### config.mk
export PLATFORM = ihp-sg13g2
export DESIGN_NAME = bus_arbiter_rr
export DESIGN_NICKNAME = d
export VERILOG_FILES = /design/src/rtl/bus_arbiter_rr.sv
export SDC_FILE = /design/constraint.sdc
export NUM_CORES = 1
export LEC_CHECK = 0
export BUFFER_PORTS_ARGS = -buffer_cell sg13g2_buf_2
export CAP_MARGIN = 20
export CORE_AREA = 25 25 88 91
export CTS_CLUSTER_DIAMETER = 30
export CTS_CLUSTER_SIZE = 5
export DETAILED_ROUTE_END_ITERATION = 10
export DIE_AREA = 0 0 113 116
export MAX_ROUTING_LAYER = Metal4
export PLACE_DENSITY = 0.66
export SETUP_SLACK_MARGIN = 0.5
export SYNTH_ARGS = -nofsm -noshare
export SYNTH_HDL_FRONTEND = slang
export SYNTH_SLANG_ARGS = --single-unit
### constraint.sdc
create_clock -name clk -period 0.95 [get_ports clk]
set_clock_uncertainty 0.05 [all_clocks]
set_input_delay 0.095 -clock clk [delete_from_list [all_inputs] [get_ports clk]]
set_output_delay 0.095 -clock clk [all_outputs]
set_load 0.02 [all_outputs]
### src/rtl/bus_arbiter_rr.sv
// N-master bus arbiter: round-robin or fixed priority, bounded ownership
// window with preemption, per-master lock, registered one-hot grant.
//
// Ports:
//   clk, rst      clock; asynchronous active-high reset
//   req[N]        level requests, bit i = master i
//   lock[N]       bit i high = master i's ownership must not be preempted
//   bus_busy      blocks new grants while high (ignored during ownership)
//   grant[N]      registered one-hot grant
//   grant_valid   OR of grant
//   grant_id      encoded owner index, 0 when idle
//   preempt       one-cycle pulse when ownership ended by hold timeout
//   rr_ptr        current highest-priority index
module bus_arbiter_rr #(
    parameter int N_MASTERS = 4,
    parameter int RR_MODE   = 1,
    parameter int MAX_HOLD  = 16,
    parameter int ID_W      = $clog2(N_MASTERS)
) (
    input  logic                 clk,
    input  logic                 rst,
    input  logic [N_MASTERS-1:0] req,
    input  logic [N_MASTERS-1:0] lock,
    input  logic                 bus_busy,
    output logic [N_MASTERS-1:0] grant,
    output logic                 grant_valid,
    output logic [ID_W-1:0]      grant_id,
    output logic                 preempt,
    output logic [ID_W-1:0]      rr_ptr
);

    localparam int HC_W = (MAX_HOLD < 1) ? 1 : $clog2(MAX_HOLD + 1);
    localparam logic [HC_W-1:0] HOLD_MAX = HC_W'(MAX_HOLD);
    localparam logic [ID_W:0]   N_W      = (ID_W + 1)'(N_MASTERS);
    localparam logic [ID_W-1:0] LAST_ID  = ID_W'(N_MASTERS - 1);

    typedef enum logic {
        IDLE,
        OWN
    } state_t;

    state_t              state;
    logic [HC_W-1:0]     hold_cnt;

    logic [ID_W-1:0]     base;
    logic [2*N_MASTERS-1:0] req_dbl;
    logic [N_MASTERS-1:0]   req_rot;
    logic [ID_W-1:0]     win_off;
    logic [ID_W:0]       win_sum;
    logic [ID_W-1:0]     win_id;
    logic                win_found;

    logic                own_req;
    logic                own_lock;
    logic                other_req;
    logic                timeout;
    logic                do_release;
    logic                do_preempt;
    logic [ID_W-1:0]     ptr_next;

    assign base    = (RR_MODE != 0) ? rr_ptr : '0;
    // Rotate requests so the highest-priority master lands at bit 0.
    assign req_dbl = {req, req} >> base;
    assign req_rot = req_dbl[N_MASTERS-1:0];

    always_comb begin
        win_off   = '0;
        win_found = 1'b0;
        for (int k = 0; k < N_MASTERS; k++) begin
            if (!win_found && req_rot[k]) begin
                win_found = 1'b1;
                win_off   = ID_W'(k);
            end
        end
    end

    // Undo the rotation: winner = (base + offset) mod N.
    always_comb begin
        win_sum = {1'b0, base} + {1'b0, win_off};
        if (win_sum >= N_W) begin
            win_sum = win_sum - N_W;
        end
        win_id = win_sum[ID_W-1:0];
    end

    // grant is one-hot on the owner, so masking picks the owner's bits.
    assign own_req    = |(req & grant);
    assign own_lock   = |(lock & grant);
    assign other_req  = |(req & ~grant);
    assign timeout    = (MAX_HOLD != 0) && (hold_cnt == HOLD_MAX);
    assign do_preempt = own_req && timeout && !own_lock && other_req;
    assign do_release = !own_req || do_preempt;
    assign ptr_next   = (grant_id == LAST_ID) ? '0 : grant_id + 1'b1;

    assign grant_valid = |grant;

    always_ff @(posedge clk or posedge rst) begin
        if (rst) begin
            state    <= IDLE;
            grant    <= '0;
            grant_id <= '0;
            preempt  <= 1'b0;
            rr_ptr   <= '0;
            hold_cnt <= '0;
        end else begin
            preempt <= 1'b0;
            unique case (state)
                IDLE: begin
                    if (!bus_busy && win_found) begin
                        state    <= OWN;
                        grant    <= N_MASTERS'(1) << win_id;
                        grant_id <= win_id;
                        hold_cnt <= HC_W'(1);
                    end
                end
                OWN: begin
                    if (do_release) begin
                        state    <= IDLE;
                        grant    <= '0;
                        grant_id <= '0;
                        preempt  <= do_preempt;
                        rr_ptr   <= (RR_MODE != 0) ? ptr_next : '0;
                    end else if (MAX_HOLD != 0 && hold_cnt != HOLD_MAX) begin
                        hold_cnt <= hold_cnt + 1'b1;
                    end
                end
                default: state <= IDLE;
            endcase
        end
    end

endmodule

# [After elaboration in Yosys (flattened, before gate mapping)]
# Cells that the tools add are included.
[word_totals] word_cells=70 out_inout_bits=10 inputBits=11 ff_bits=15
[op_classes] magnitude_cmp=1 n_reduce_logical=21 bitwise=5 n_mux=24 eq_ne=7 addsub=4 shift=2
[ops] cell="OR reduction 4 bit" count=4
[ops] cell="two-way mux 5 bit" count=3
[ops] cell="AND 4 bit" count=3
[ops] cell="two-way mux 2 bit" count=6
[ops] cell="case mux 5 bit (2 select lines)" count=1
[ops] cell="two-way mux 1 bit" count=9
[ops] cell="two-way mux 4 bit" count=2
[ops] cell="case mux 4 bit (2 select lines)" count=1
[ops] cell=">> shifter 8 x 2 -> 4 bit" count=1
[ops] cell="logical AND 1 bit" count=7
[ops] cell="logical NOT 1 bit" count=6
[ops] cell="adder 5 x 1 -> 5 bit (second input constant)" count=1
[ops] cell="== test 5 bit (second input constant)" count=1
[ops] cell="!= test 5 bit (second input constant)" count=1
[ops] cell="!= test 2 x 1 -> 1 bit (second input constant)" count=2
[ops] cell="!= test 2 bit (second input constant)" count=2
[ops] cell="inverter 4 bit" count=1
[ops] cell="case mux 2 bit (2 select lines)" count=1
[ops] cell="AND reduction 2 bit" count=2
[ops] cell="<< shifter 1 x 2 -> 4 bit (first input constant)" count=1
[ops] cell="adder 2 x 2 -> 3 bit" count=1
[ops] cell="greater-or-equal comparator 3 bit (second input constant)" count=1
[ops] cell="AND reduction 3 bit" count=1
[ops] cell="adder 2 x 1 -> 2 bit (second input constant)" count=1
[ops] cell="5 further kinds" count=5

# [Depth between registers and ports, before layout]
# Gate-level depths: netlist of the first run.
[depth] word_depth=17 depth_mapped=6

# [Worst setup path after synthesis of the first run]
# Ideal clock, no wire load.
[synth_timing] path_type="register to register" start="register grant[1]" end="register hold_cnt[3]" arrival_time_ns=0.928 setup_time_ns=0.119 path_buffers=0 setup_slack_ns=-0.147 stages_incl_launch_ff=6 cell_sequence="dfrbpq_1 > a22oi_1 > a221oi_1 > nor2_2 > a21o_1 > a21o_1"
[synth_between] elab_chain_len=8
[synth_lines] item="start: declaration" line="25" text="output logic [N_MASTERS-1:0] grant,"
[synth_lines] item="start signal: assignment" line="111" text="grant <= N_MASTERS'(1) << win_id;"
[synth_lines] item="AND 4 bit, on equally long branches" line="87, 88"
[synth_lines] item="OR reduction 4 bit, on equally long branches" line="87, 88"
[synth_lines] item="logical AND 1 bit or logical NOT 1 bit (tied branches)" line="91" text="assign do_preempt = own_req && timeout && !own_lock && other_req;"
[synth_lines] item="logical AND 1 bit (2 in a row)" line="91"
[synth_lines] item="logical OR 1 bit *" line="92" text="assign do_release = !own_req || do_preempt;"
[synth_lines] item="!= test 2 bit (no source line) *"
[synth_lines] item="AND reduction 3 bit (no source line) *"
[synth_lines] item="end signal: assignment" line="124" text="hold_cnt <= hold_cnt + 1'b1;"
[synth_lines] item="end: declaration" line="43" text="logic [HC_W-1:0] hold_cnt;"
# Every way passes the cells marked *; elsewhere a longest branch is shown, timed or not.
# A chain may end at the register's enable or synchronous reset.

# [Worst setup path after layout of the first run]
[layout_timing] start="register hold_cnt[4]" end="register rr_ptr[1]"
[layout_between] elab_chain_len=6
[layout_lines] item="== test 5 bit" line="90" text="assign timeout = (MAX_HOLD != 0) && (hold_cnt == HOLD_MAX);"
[layout_lines] item="logical AND 1 bit (3 in a row)" line="91"
[layout_lines] item="logical OR 1 bit" line="92"
[layout_lines] item="AND reduction 2 bit (no source line)"
[layout_lines] item="end signal: assignment" line="122" text="rr_ptr <= (RR_MODE != 0) ? ptr_next : '0;"
[layout_lines] item="end: declaration" line="29" text="output logic [ID_W-1:0] rr_ptr"
# No other way between the ends.

==> results of run 1 <==
==> cell families (layout without fill, tap and decap cells) <==
| logic type | count (synthesis) | in the layout | share of synthesized area, % |
|---|---|---|---|
| AND/OR/NAND/NOR | 62 | 62 | 33.1 |
| AO/OA/AOI/OAI | 29 | 29 | 16.9 |
| flip-flops | 15 | 15 | 41.7 |
| buffers and inverters | 9 | 93 | 5.45 |
| multiplexers | 2 | 2 | 2.06 |
| XOR/XNOR | 1 | 1 | 0.823 |
==> per-layer routing <==
layer | vias to the layer above | share of wire, % | wire (µm) | track usage (%)
Metal1 | 603 | - | - | -
Metal2 | 550 | 51 | 2450 | 11.9
Metal3 | 62 | 43 | 2050 | 7.92
Metal4 | 0 | 6.1 | 295 | 0.176
Metal5 | - | 0 | 0 | -
==> state kept, by name, indices dropped and copies added, names as in the netlist <==
name,flops
state,1
grant_id,2
grant,4
hold_cnt,5
rr_ptr,2
preempt,1
==> metrics by stage <==
stage | hold WS [ns] | setup WS, ns | setup TNS, ns
3_3_place_gp | 0.262 | -0.101 | -0.808
5_1_grt | 0.114 | -0.245 | -3.21
2_1_floorplan | 0.195 | -0.0867 | -0.253
3_5_place_dp | 0.266 | -0.103 | -0.973
4_1_cts | 0.128 | -0.113 | -1.07
6_report | 0.132 | -0.193 | -2.35
==> power by group <==
part / internal [mW] / total, mW / switching, mW
logic: 1.28 / 2.10 / 0.822
clock network: 0.131 / 0.290 / 0.159
registers: 1.16 / 1.32 / 0.158
total: 2.57 / 3.71 / 1.14
==> area by class of cell <==
| type | count | area [µm²] | area share (%) |
|---|---|---|---|
| clock buffer | 7 | 59.9 | 2.10 |
| clock inverter | 1 | 5.44 | 0.191 |
| inverter | 5 | 29.0 | 1.02 |
| multi-input combinational | 94 | 985 | 34.6 |
| sequential | 15 | 753 | 26.4 |
| timing repair buffer | 80 | 1020 | 35.7 |
==> repair_timing <==
| item | CTS | global route |
|---|---|---|
| pin swaps | 7 | 3 |
| endpoints found under the setup margin | 28 | 25 |
| setup buffers | 11 | 3 |
| resized for setup | 31 | 10 |
==> cell usage after synthesis <==
cell type / number / share of area, %
buf_2: 1 / 0.51
nor2_2: 1 / 0.62
nand2b_1: 10 / 5.1
nand3b_1: 2 / 1.4
a21oi_1: 3 / 1.5
nor2_1: 4 / 1.6
nor3_2: 2 / 1.9
inv_1: 5 / 1.5
or3_1: 2 / 1.4
a221oi_1: 2 / 1.6
nand3_1: 6 / 3.1
mux2_1: 2 / 2.1
dfrbpq_1: 15 / 42
nor2b_1: 6 / 3.1
and4_1: 1 / 0.82
o21ai_1: 15 / 7.7
xor2_1: 1 / 0.82
nand2_2: 1 / 0.62
or2_1: 2 / 1.0
a22oi_1: 5 / 3.1
a21o_1: 4 / 2.9
nand2_1: 12 / 4.9
nor4_1: 1 / 0.62
nand4_1: 3 / 1.9
nor3_1: 6 / 3.1
buf_16: 1 / 2.6
or4_1: 1 / 0.82
and2_1: 2 / 1.0
buf_1: 2 / 0.82
==> how the worst max path moves through the flow <==
stage | start | end | cells past startpoint
after global routing | grant[2] | rr_ptr[0] | 6
after CTS | hold_cnt[4] | rr_ptr[1] | 5
after floorplan | grant[0] | hold_cnt[3] | 5
after global placement | req[2] | hold_cnt[2] | 7
final | hold_cnt[4] | rr_ptr[1] | 5
after detailed placement | req[2] | hold_cnt[2] | 7
==> critical path: cells and delay by family, from the launching register on <==
kind	cells	cell delay, ns
flops	1	0.20
simple gates	4	0.60
mux	1	0.17
==> cells in the final DEF (no fill, tap or decap), types with 2 or more instances in the layout <==
| cell type | Yosys | routed |
|---|---|---|
| buf_1 | 2 | 41 |
| buf_2 | 1 | 28 |
| o21ai_1 | 15 | 15 |
| buf_8 | 0 | 12 |
| nand2_1 | 12 | 10 |
| nand2b_1 | 10 | 10 |
| dfrbpq_2 | 0 | 10 |
| nand3_1 | 6 | 6 |
| nor3_2 | 2 | 5 |
| a22oi_1 | 5 | 5 |
| inv_1 | 5 | 5 |
| dfrbpq_1 | 15 | 5 |
| buf_16 | 1 | 5 |
| a21o_1 | 4 | 4 |
| nor2b_1 | 6 | 4 |
| nor2_1 | 4 | 4 |
| nor3_1 | 6 | 3 |
| nand4_1 | 3 | 3 |
| nand2_2 | 1 | 3 |
| nor2b_2 | 0 | 2 |
| a221oi_1 | 2 | 2 |
| or3_1 | 2 | 2 |
| and2_1 | 2 | 2 |
| mux2_1 | 2 | 2 |
| or2_1 | 2 | 2 |
| a21oi_1 | 3 | 2 |
| nand3b_1 | 2 | 2 |
==> metrics.md, run 1 <==
| Metric | Value |
|---|---|
| Status | finished, violations left |
| Failing checks | negative setup slack |
| Starting Density | 44.0% |
| Crit path largest cell delay | about 0.2 ns |
| YS warnings | 1 |
| WS Path Type | reg2reg |
| Via/cell ratio | 6.01 |
| Placed inst area | 0.00228 mm² |
| Final Cell Area | about 0.0028 mm² |
| Final period utilization | 120% |
| Routed WL per cell | about 24 µm |
| Max-slew headroom | 92.3% |
| # IOs | 21 |
| Share of layout cells above drive strength 1 | about a third |
| Worst slew pin tran | around 0.19 ns |
| Filler Cell Count | 191 |
| Worst path cell trace | nor2b_2 > and4_1 > nand3_1 > nand2_2 > mux2_1 |
| FF-to-FF End | rr_ptr[1] |
| Leakage power total | 99.3 nW |
| Worst-Skew Late Latency | approximately 0.19 ns |
| Die height | between 100 and 150 µm |
| Register area share after synthesis | roughly two fifths |
| Setup violations, final | 16 |
| Clock-pin slew on the worst setup and hold paths | around 0.06 ns |
| Final Hold Fails | 0 |
| Netlist cell types | 29 |
| Initial DRT Pass Iterations | 5 |
| Hold-fix buffers, CTS | 0 |
| Final core occ | approximately 71% |
| Clock sink total | 15 |
| Worst reg2reg path depth | 5 |
| Max VDD drop | 12.0 mV |
| CP required | ~0.97 ns |
| Die ar. | 0.0131 mm² |
| DR iter-0 viols | 70 |
| Post-Syn Area | roughly 0.0018 mm² |
| I/O Buffers | 20 |
| Vias in the first global route | ~1200 |
| DRC viols | 0 |
| Post-Syn Instances | roughly 120 |
| Syn-to-layout area delta | 61.5% |
| Non-Filler Instances | ~200 |
| CP max stage cell | dfrbpq_1 |
| H-tree depth | 2 |
| Tot Pwr | 3.71 mW |
| TritonCTS clock tree | done |
| Syn Nets | 129 |
| Max Freq | between 800 and 900 MHz |
| Power Density | between 1000 and 1500 mW/mm² |
| Crit path launch type | flip-flop |
| Crit path max fanout | 5 |
| Final Max Tran Viols | 0 |
| RR Startpoint | hold_cnt[4] |
| CTS buffer count | 5 |
| Unrepaired setup endpoints after global routing | yes |
| GP Congestion | slightly above 0.6 |
| HPWL after DPL | 3340 µm |
| Post-synthesis register bit count | 15 |
| GRT Total Usage | a little under 7% |
| Clk root buf | buf_2 |
| R2R Setup Slk | -0.19 ns |
| Largest net degree at the start of global routing | 9 |
| Tap cells | 0 |
| Initial antenna violation count | 0 |
| Syn Area/Cell | ~15 µm² |
| Crit. End Element | flip-flop |
| Setup ws final | -0.193 ns |
| Detail Route Antenna Nets | 0 |
| Die width | 113 µm |
| First-pass GRT wire length | ~7100 µm |
| Std cell rows | 17 |
| Crit path time final | about 1.1 ns |
| Max Buffers Root-to-Sink | 2 |
| Grt total ovfl | 0 |
| Vias post-DR | 1215 |
| N_diodes | 0 |
| Nets | 212 |
| Max-fanout violation count | 0 |
| Worst hold path class | in2async |
| Crit path arrival time | 1.16 ns |
| Post-Route WL | about 4800 µm |
| Max-capacitance violation count | 0 |
| Placed Cells | 180 |
| Core area | 0.00401 mm² |
(Power assumes the default switching activity.)
==> run 2, diff against run 1 <==
- GPL_TIMING_DRIVEN: default -> 0
==> metrics.md, run 2 (same netlist as run 1, synthesis figures left out) <==
| Metric | Value |
|---|---|
| Worst-Skew Late Latency | 0.19 ns (about the same) |
| DRC viols | 0 (unchanged) |
| Routed WL per cell | 22.9 µm (was 23.8 µm) |
| Multi-input gate area | 969 µm² (was 985 µm²) |
| Filler Cell Count | 204 (was 191) |
| Failing checks | negative setup slack (unchanged) |
| Die width | 113 µm (unchanged) |
| Vias in the first global route | 1087 (was 1180) |
| Detail Route Antenna Nets | 0 (unchanged) |
| Syn-to-layout area delta | 48.8% (was 61.5%) |
| DR iter-0 viols | 75 (was 70) |
| Clock-pin slew on the worst setup and hold paths | 0.05 ns (was 0.06 ns) |
| TritonCTS clock tree | done (unchanged) |
| Max Buffers Root-to-Sink | 2 (unchanged) |
| Worst slew pin tran | 0.252 ns (was 0.192 ns) |
| Status | finished, violations left (unchanged) |
| Power Density | 1280 mW/mm² (was 1300 mW/mm²) |
| Placed inst area | 0.00205 mm² (was 0.00228 mm²) |
| Final period utilization | 116% (was 120%) |
| Crit path max fanout | 6 (was 5) |
| Share of layout cells above drive strength 1 | 34.6% (was 34.7%) |
| Unrepaired setup endpoints after global routing | yes (unchanged) |
| Metal3 wire len | 1860 µm (was 2050 µm) |
| Std cell rows | 17 (unchanged) |
| Final Max Tran Viols | 0 (unchanged) |
| Final Hold Fails | 0 (unchanged) |
| Most frequent cells in the layout | buf_1, buf_2, o21ai_1 (unchanged) |
| Die ar. | 0.0131 mm² (unchanged) |
| GRT Total Usage | 6.32% (was 6.77%) |
| Max Freq | 909 MHz (was 875 MHz) |
| HPWL after DPL | 2860 µm (was 3340 µm) |
| Top reg by flops | hold_cnt (unchanged) |
| WS Path Type | reg2reg (unchanged) |
| Register area | 758 µm² (was 753 µm²) |
| Die height | 116 µm (unchanged) |
| N_diodes | 0 (unchanged) |
| Crit. End Element | flip-flop (unchanged) |
| Tot Pwr | 3.37 mW (was 3.71 mW) |
| Tap cells | 0 (unchanged) |
| # IOs | 21 (unchanged) |
| Clk root buf | buf_2 (unchanged) |
| Largest regs | hold_cnt: 5 flops, grant: 4 flops (unchanged) |
| Starting Density | 44.0% (unchanged) |
| Crit path arrival time | 1.13 ns (was 1.16 ns) |
| Setup ws final | -0.150 ns (was -0.193 ns) |
| Max FFs per register | 5 (unchanged) |
| Grt total ovfl | 0 (unchanged) |
| Max-fanout violation count | 0 (unchanged) |
| Final core occ | 65.4% (was 71.0%) |
| CP required | 0.98 ns (was 0.97 ns) |
| Max VDD drop | 21.4 mV (was 12.0 mV) |
| First-pass GRT wire length | 6600 µm (was 7140 µm) |
| Worst hold path class | in2reg (was in2async) |
| Setup violations, final | 14 (was 16) |
| Crit path time final | 1.10 ns (was 1.14 ns) |
| Initial antenna violation count | 0 (unchanged) |
| Core area | 0.00401 mm² (unchanged) |
| Pre-CTS WS | -0.327 ns (was -0.103 ns) |
| WL Metal2 | 2140 µm (was 2450 µm) |
| Initial DRT Pass Iterations | 4 (was 5) |
| Metal4 routed WL | 170 µm (was 295 µm) |
| Vias post-DR | 1093 (was 1215) |
| Leakage power total | 109 nW (was 99.3 nW) |
| Most common cell after layout, fill and taps aside | buf_1 (unchanged) |
| Max-capacitance violation count | 0 (unchanged) |
| Crit path launch type | flip-flop (unchanged) |
| CTS buffer count | 5 (unchanged) |
| H-tree depth | 2 (unchanged) |
| Final Cell Area | 0.00262 mm² (was 0.00285 mm²) |
| Via/cell ratio | 6.01 (about the same) |
| I/O Buffers | 20 (unchanged) |
| GP Congestion | 0.620 (was 0.622) |
| Nets | 193 (was 212) |
| Clock sink total | 15 (unchanged) |
| Setup TNS | -1.34 ns (was -2.35 ns) |
| Largest net degree at the start of global routing | 9 (unchanged) |
| Post-Route WL | 4170 µm (was 4800 µm) |
| Max-slew headroom | 89.9% (was 92.3%) |
run 2: cell count changes in the layout (fill, tap and decap cells not counted), moves of 3 or more:
cell | before | now
dfrbpq_2 | 10 | 13
buf_2 | 28 | 24
buf_1 | 41 | 28
dfrbpq_1 | 5 | 2
run 2: worst paths after layout:
check	from	to	slack [ns]	depth (start not counted)
hold reg to reg	grant[1]	grant[1]	0.28	2
hold / removal	bus_busy	grant[1]	0.12	4
setup / recovery	grant[2]	hold_cnt[3]	-0.15	6
min in group asynchronous	rst	grant[2]	0.22	3
setup reg to reg	grant[2]	hold_cnt[3]	-0.15	6
max in group asynchronous	rst	state	0.55	3
run 2: repair_timing:
action / in CTS / in global routing
setup buffers: 27 / 3
endpoints found under the setup margin: 28 / 25
resized for setup: 26 / 8
pin swaps: 10 / 4
hold buffers: 0 / 0
run 2: cell type report:
class	count	area share [%]
buffer	4	3.25
clock buffer	6	2.01
clock inverter	1	0.207
inverter	5	1.11
multi-input combinational	94	36.9
sequential	15	28.9
timing repair buffer	57	27.6
run 2: layer usage:
| metal | vias to the layer above | share of wire, % | GRT usage [%] |
|---|---|---|---|
| Metal4 | 0 | 4.1 | 0.105 |
| Metal1 | 561 | - | - |
| Metal2 | 498 | 51 | 11.4 |
| Metal5 | - | 0 | - |
| Metal3 | 34 | 45 | 7.22 |
run 2: critical path: stages (launching register included):
cell,delay [ns]
dfrbpq_2,0.23
a22oi_1,0.12
a221oi_1,0.19
buf_2,0.14
nor2_2,0.04
a21o_1,0.12
a21o_1,0.10
run 2: power by group:
part / switching (mW) / internal (mW) / total, mW
clock: 0.146 / 0.119 / 0.265
combinational: 0.702 / 1.06 / 1.77
sequential: 0.173 / 1.17 / 1.34
run 2: metrics by stage:
stage / instances / hold WS [ns]
final: 182 / 0.120
after global routing: 182 / 0.118
after CTS: 179 / 0.127
after detailed placement: 145 / 0.251
after global placement: 138 / 0.249
after floorplan: 118 / 0.195
==> run 3, diff against run 2 <==
--- a/config.mk
+++ b/config.mk
@@ -11,3 +11,3 @@
 export CTS_CLUSTER_DIAMETER = 30
-export CTS_CLUSTER_SIZE = 5
+export CTS_CLUSTER_SIZE = 8
 export DETAILED_ROUTE_END_ITERATION = 10
==> constraint.sdc (replaced) <==
create_clock -name clk -period 0.95 [get_ports clk]
set_clock_uncertainty 0.05 [all_clocks]
set_input_delay 0.285 -clock clk [delete_from_list [all_inputs] [get_ports clk]]
set_output_delay 0.285 -clock clk [all_outputs]
set_load 0.02 [all_outputs]
==> metrics.md, run 3 (same netlist as run 1, synthesis figures left out) <==
| Metric | Value |
|---|---|
| Status | finished, violations left (unchanged) |
| Failing checks | negative setup slack (unchanged) |
| Max-capacitance violation count | 0 (unchanged) |
| Clock sink total | 15 (unchanged) |
| FF-to-FF End | rr_ptr[0] (was hold_cnt[3]) |
| Core area | 0.00401 mm² (unchanged) |
| R2R Setup Slk | -0.16 ns (was -0.15 ns) |
| Gate power share | 56.5% (was 52.4%) |
| Die height | 116 µm (unchanged) |
| Tot Pwr | 3.68 mW (was 3.37 mW) |
| Hold Worst Slack | 0.298 ns (was 0.120 ns) |
| Hold-fix buffers, CTS | 0 (unchanged) |
| CTS buffer count | 5 (unchanged) |
| Final Hold Fails | 0 (unchanged) |
| Final period utilization | 119% (was 116%) |
| Die width | 113 µm (unchanged) |
| Vias post-DR | 1243 (was 1093) |
| H-tree depth | 2 (unchanged) |
| Int Power | 2.56 mW (was 2.35 mW) |
| # IOs | 21 (unchanged) |
| Seq pwr share | 36.4% (was 39.7%) |
| Routed WL per cell | 26.6 µm (was 22.9 µm) |
| Initial antenna violation count | 0 (unchanged) |
| Max Freq | 886 MHz (was 909 MHz) |
| Worst hold path class | reg2reg (was in2reg) |
| Max-fanout violation count | 0 (unchanged) |
| Starting Density | 44.0% (unchanged) |
| N_diodes | 0 (unchanged) |
| Initial DRT Pass Iterations | 5 (was 4) |
| Via/cell ratio | 6.37 (was 6.01) |
| Post-Route WL | 5200 µm (was 4170 µm) |
| Detail Route Antenna Nets | 0 (unchanged) |
| Clock-pin slew on the worst setup and hold paths | 0.05 ns (about the same) |
| Tap cells | 0 (unchanged) |
| Max FFs per register | 5 (unchanged) |
| Hold Path Depth | 2 (was 4) |
| Worst reg2reg path depth | 5 (was 6) |
| HPWL after DPL | 2960 µm (was 2860 µm) |
| Clock share of power | 7.1% (was 7.9%) |
| Crit. End Element | flip-flop (unchanged) |
| Top reg by flops | hold_cnt (unchanged) |
| TritonCTS clock tree | done (unchanged) |
| Die ar. | 0.0131 mm² (unchanged) |
| Nets | 206 (was 193) |
| Switching power | 1.12 mW (was 1.02 mW) |
| Setup violations, final | 17 (was 14) |
| Final Max Tran Viols | 0 (unchanged) |
| Max Buffers Root-to-Sink | 2 (unchanged) |
| GP Congestion | 0.571 (was 0.620) |
| Max-slew headroom | 90.0% (was 89.9%) |
| RR Startpoint | grant[1] (was grant[2]) |
| Std cell rows | 17 (unchanged) |
| Final Cell Area | 0.00316 mm² (was 0.00262 mm²) |
| Clk root buf | buf_2 (unchanged) |
| Setup ws final | -0.178 ns (was -0.150 ns) |
| Placed inst area | 0.00211 mm² (was 0.00205 mm²) |
| Power Density | 1170 mW/mm² (was 1280 mW/mm²) |
| Most frequent cells in the layout | buf_1, buf_2, buf_8 (was buf_1, buf_2, o21ai_1) |
| Unrepaired setup endpoints after global routing | yes (unchanged) |
| Leakage power total | 95.6 nW (was 109 nW) |
| Sw frac | 30.5% (was 30.3%) |
| Grt total ovfl | 0 (unchanged) |
| Crit path max fanout | 7 (was 6) |
| I/O Buffers | 20 (unchanged) |
| DRC viols | 0 (unchanged) |
| First-pass GRT wire length | 7480 µm (was 6600 µm) |
| Crit path time final | 1.13 ns (was 1.10 ns) |
| Largest net degree at the start of global routing | 9 (unchanged) |
| Max VDD drop | 16.9 mV (was 21.4 mV) |
| Filler Cell Count | 145 (was 204) |
| Share of layout cells above drive strength 1 | 41.5% (was 34.6%) |
| Largest regs | hold_cnt: 5 flops, grant: 4 flops (unchanged) |
| Crit path launch type | primary input (was flip-flop) |
| CP required | 0.96 ns (was 0.98 ns) |
| Crit path arrival time | 1.14 ns (was 1.13 ns) |
| GRT Total Usage | 7.26% (was 6.32%) |
| Most common cell after layout, fill and taps aside | buf_1 (unchanged) |
| WHS Endpoint | grant[2] (was grant[1]) |
| DR iter-0 viols | 150 (was 75) |
| WS Path Type | in2reg (was reg2reg) |
| Final core occ | 78.8% (was 65.4%) |
| Worst-Skew Late Latency | 0.18 ns (was 0.19 ns) |
| Hold_sp | grant[2] (was bus_busy) |
| Syn-to-layout area delta | 79.1% (was 48.8%) |
| Worst slew pin tran | 0.250 ns (was 0.252 ns) |
| Vias in the first global route | 1113 (was 1087) |
-- run 3: how the worst max path moves through the flow --
stage,start,endpoint,slack [ns],depth (start not counted)
finish,req[3],grant[3],-0.18,10
global route,grant[2],grant[1],-0.29,6
CTS,hold_cnt[4],rr_ptr[1],-0.10,5
detailed placement,req[3],grant[3],-0.51,8
global placement,req[0],hold_cnt[3],-0.38,7
floorplan,req[0],hold_cnt[3],-0.18,6
-- run 3: layer usage --
layer | wire, µm | part of all wire, % | GRT usage [%] | vias to the layer above
Metal1 | - | - | - | 586
Metal5 | 0 | 0 | - | -
Metal2 | 2880 | 55 | 15.2 | 528
Metal4 | 802 | 15 | 0.668 | 0
Metal3 | 1510 | 29 | 6.22 | 129
-- run 3: area by class of cell --
| type | instances | area, µm² | area share [%] |
|---|---|---|---|
| multi-input combinational | 94 | 989 | 31.3 |
| buffer | 4 | 138 | 4.37 |
| clock inverter | 1 | 5.44 | 0.172 |
| inverter | 5 | 56.2 | 1.78 |
| sequential | 15 | 762 | 24.1 |
| timing repair buffer | 70 | 1160 | 36.6 |
| clock buffer | 6 | 52.6 | 1.67 |
-- run 3: power by group through the flow --
| stage | combinational, mW | sequential (mW) | clock, mW |
|---|---|---|---|
| after floorplan | 0.634 | 1.39 | 0 |
| after CTS | 1.68 | 1.35 | 0.264 |
| after global routing | 2.22 | 1.35 | 0.293 |
| after detailed placement | 1.02 | 1.36 | 0 |
| final | 2.08 | 1.34 | 0.261 |
| after global placement | 0.990 | 1.35 | 0 |
-- run 3: worst max-delay path, stage by stage --
cell and delay, ns:
buf_16 0.06, buf_16 0.07, buf_16 0.07, nand2b_1 0.05, nand4_1 0.16, nand3_1 0.12
buf_1 0.09, buf_1 0.07, nand4_1 0.12, o21ai_1 0.06
-- run 3: timing repair --
item	4_1_cts	5_1_grt
hold endpoints to repair	0	0
setup endpoints to repair	40	25
setup buffers	29	14
gates resized for setup	63	13
pin swaps	17	10
-- run 3: stage by stage --
step                instances  setup TNS (ns)  worst slack (ns)
floorplan                 118          -0.957            -0.179
CTS                       181          -0.959            -0.105
global placement          138           -3.64            -0.377
finish                    195           -2.07            -0.178
detailed placement        145           -6.04            -0.505
global route              195           -3.38            -0.291
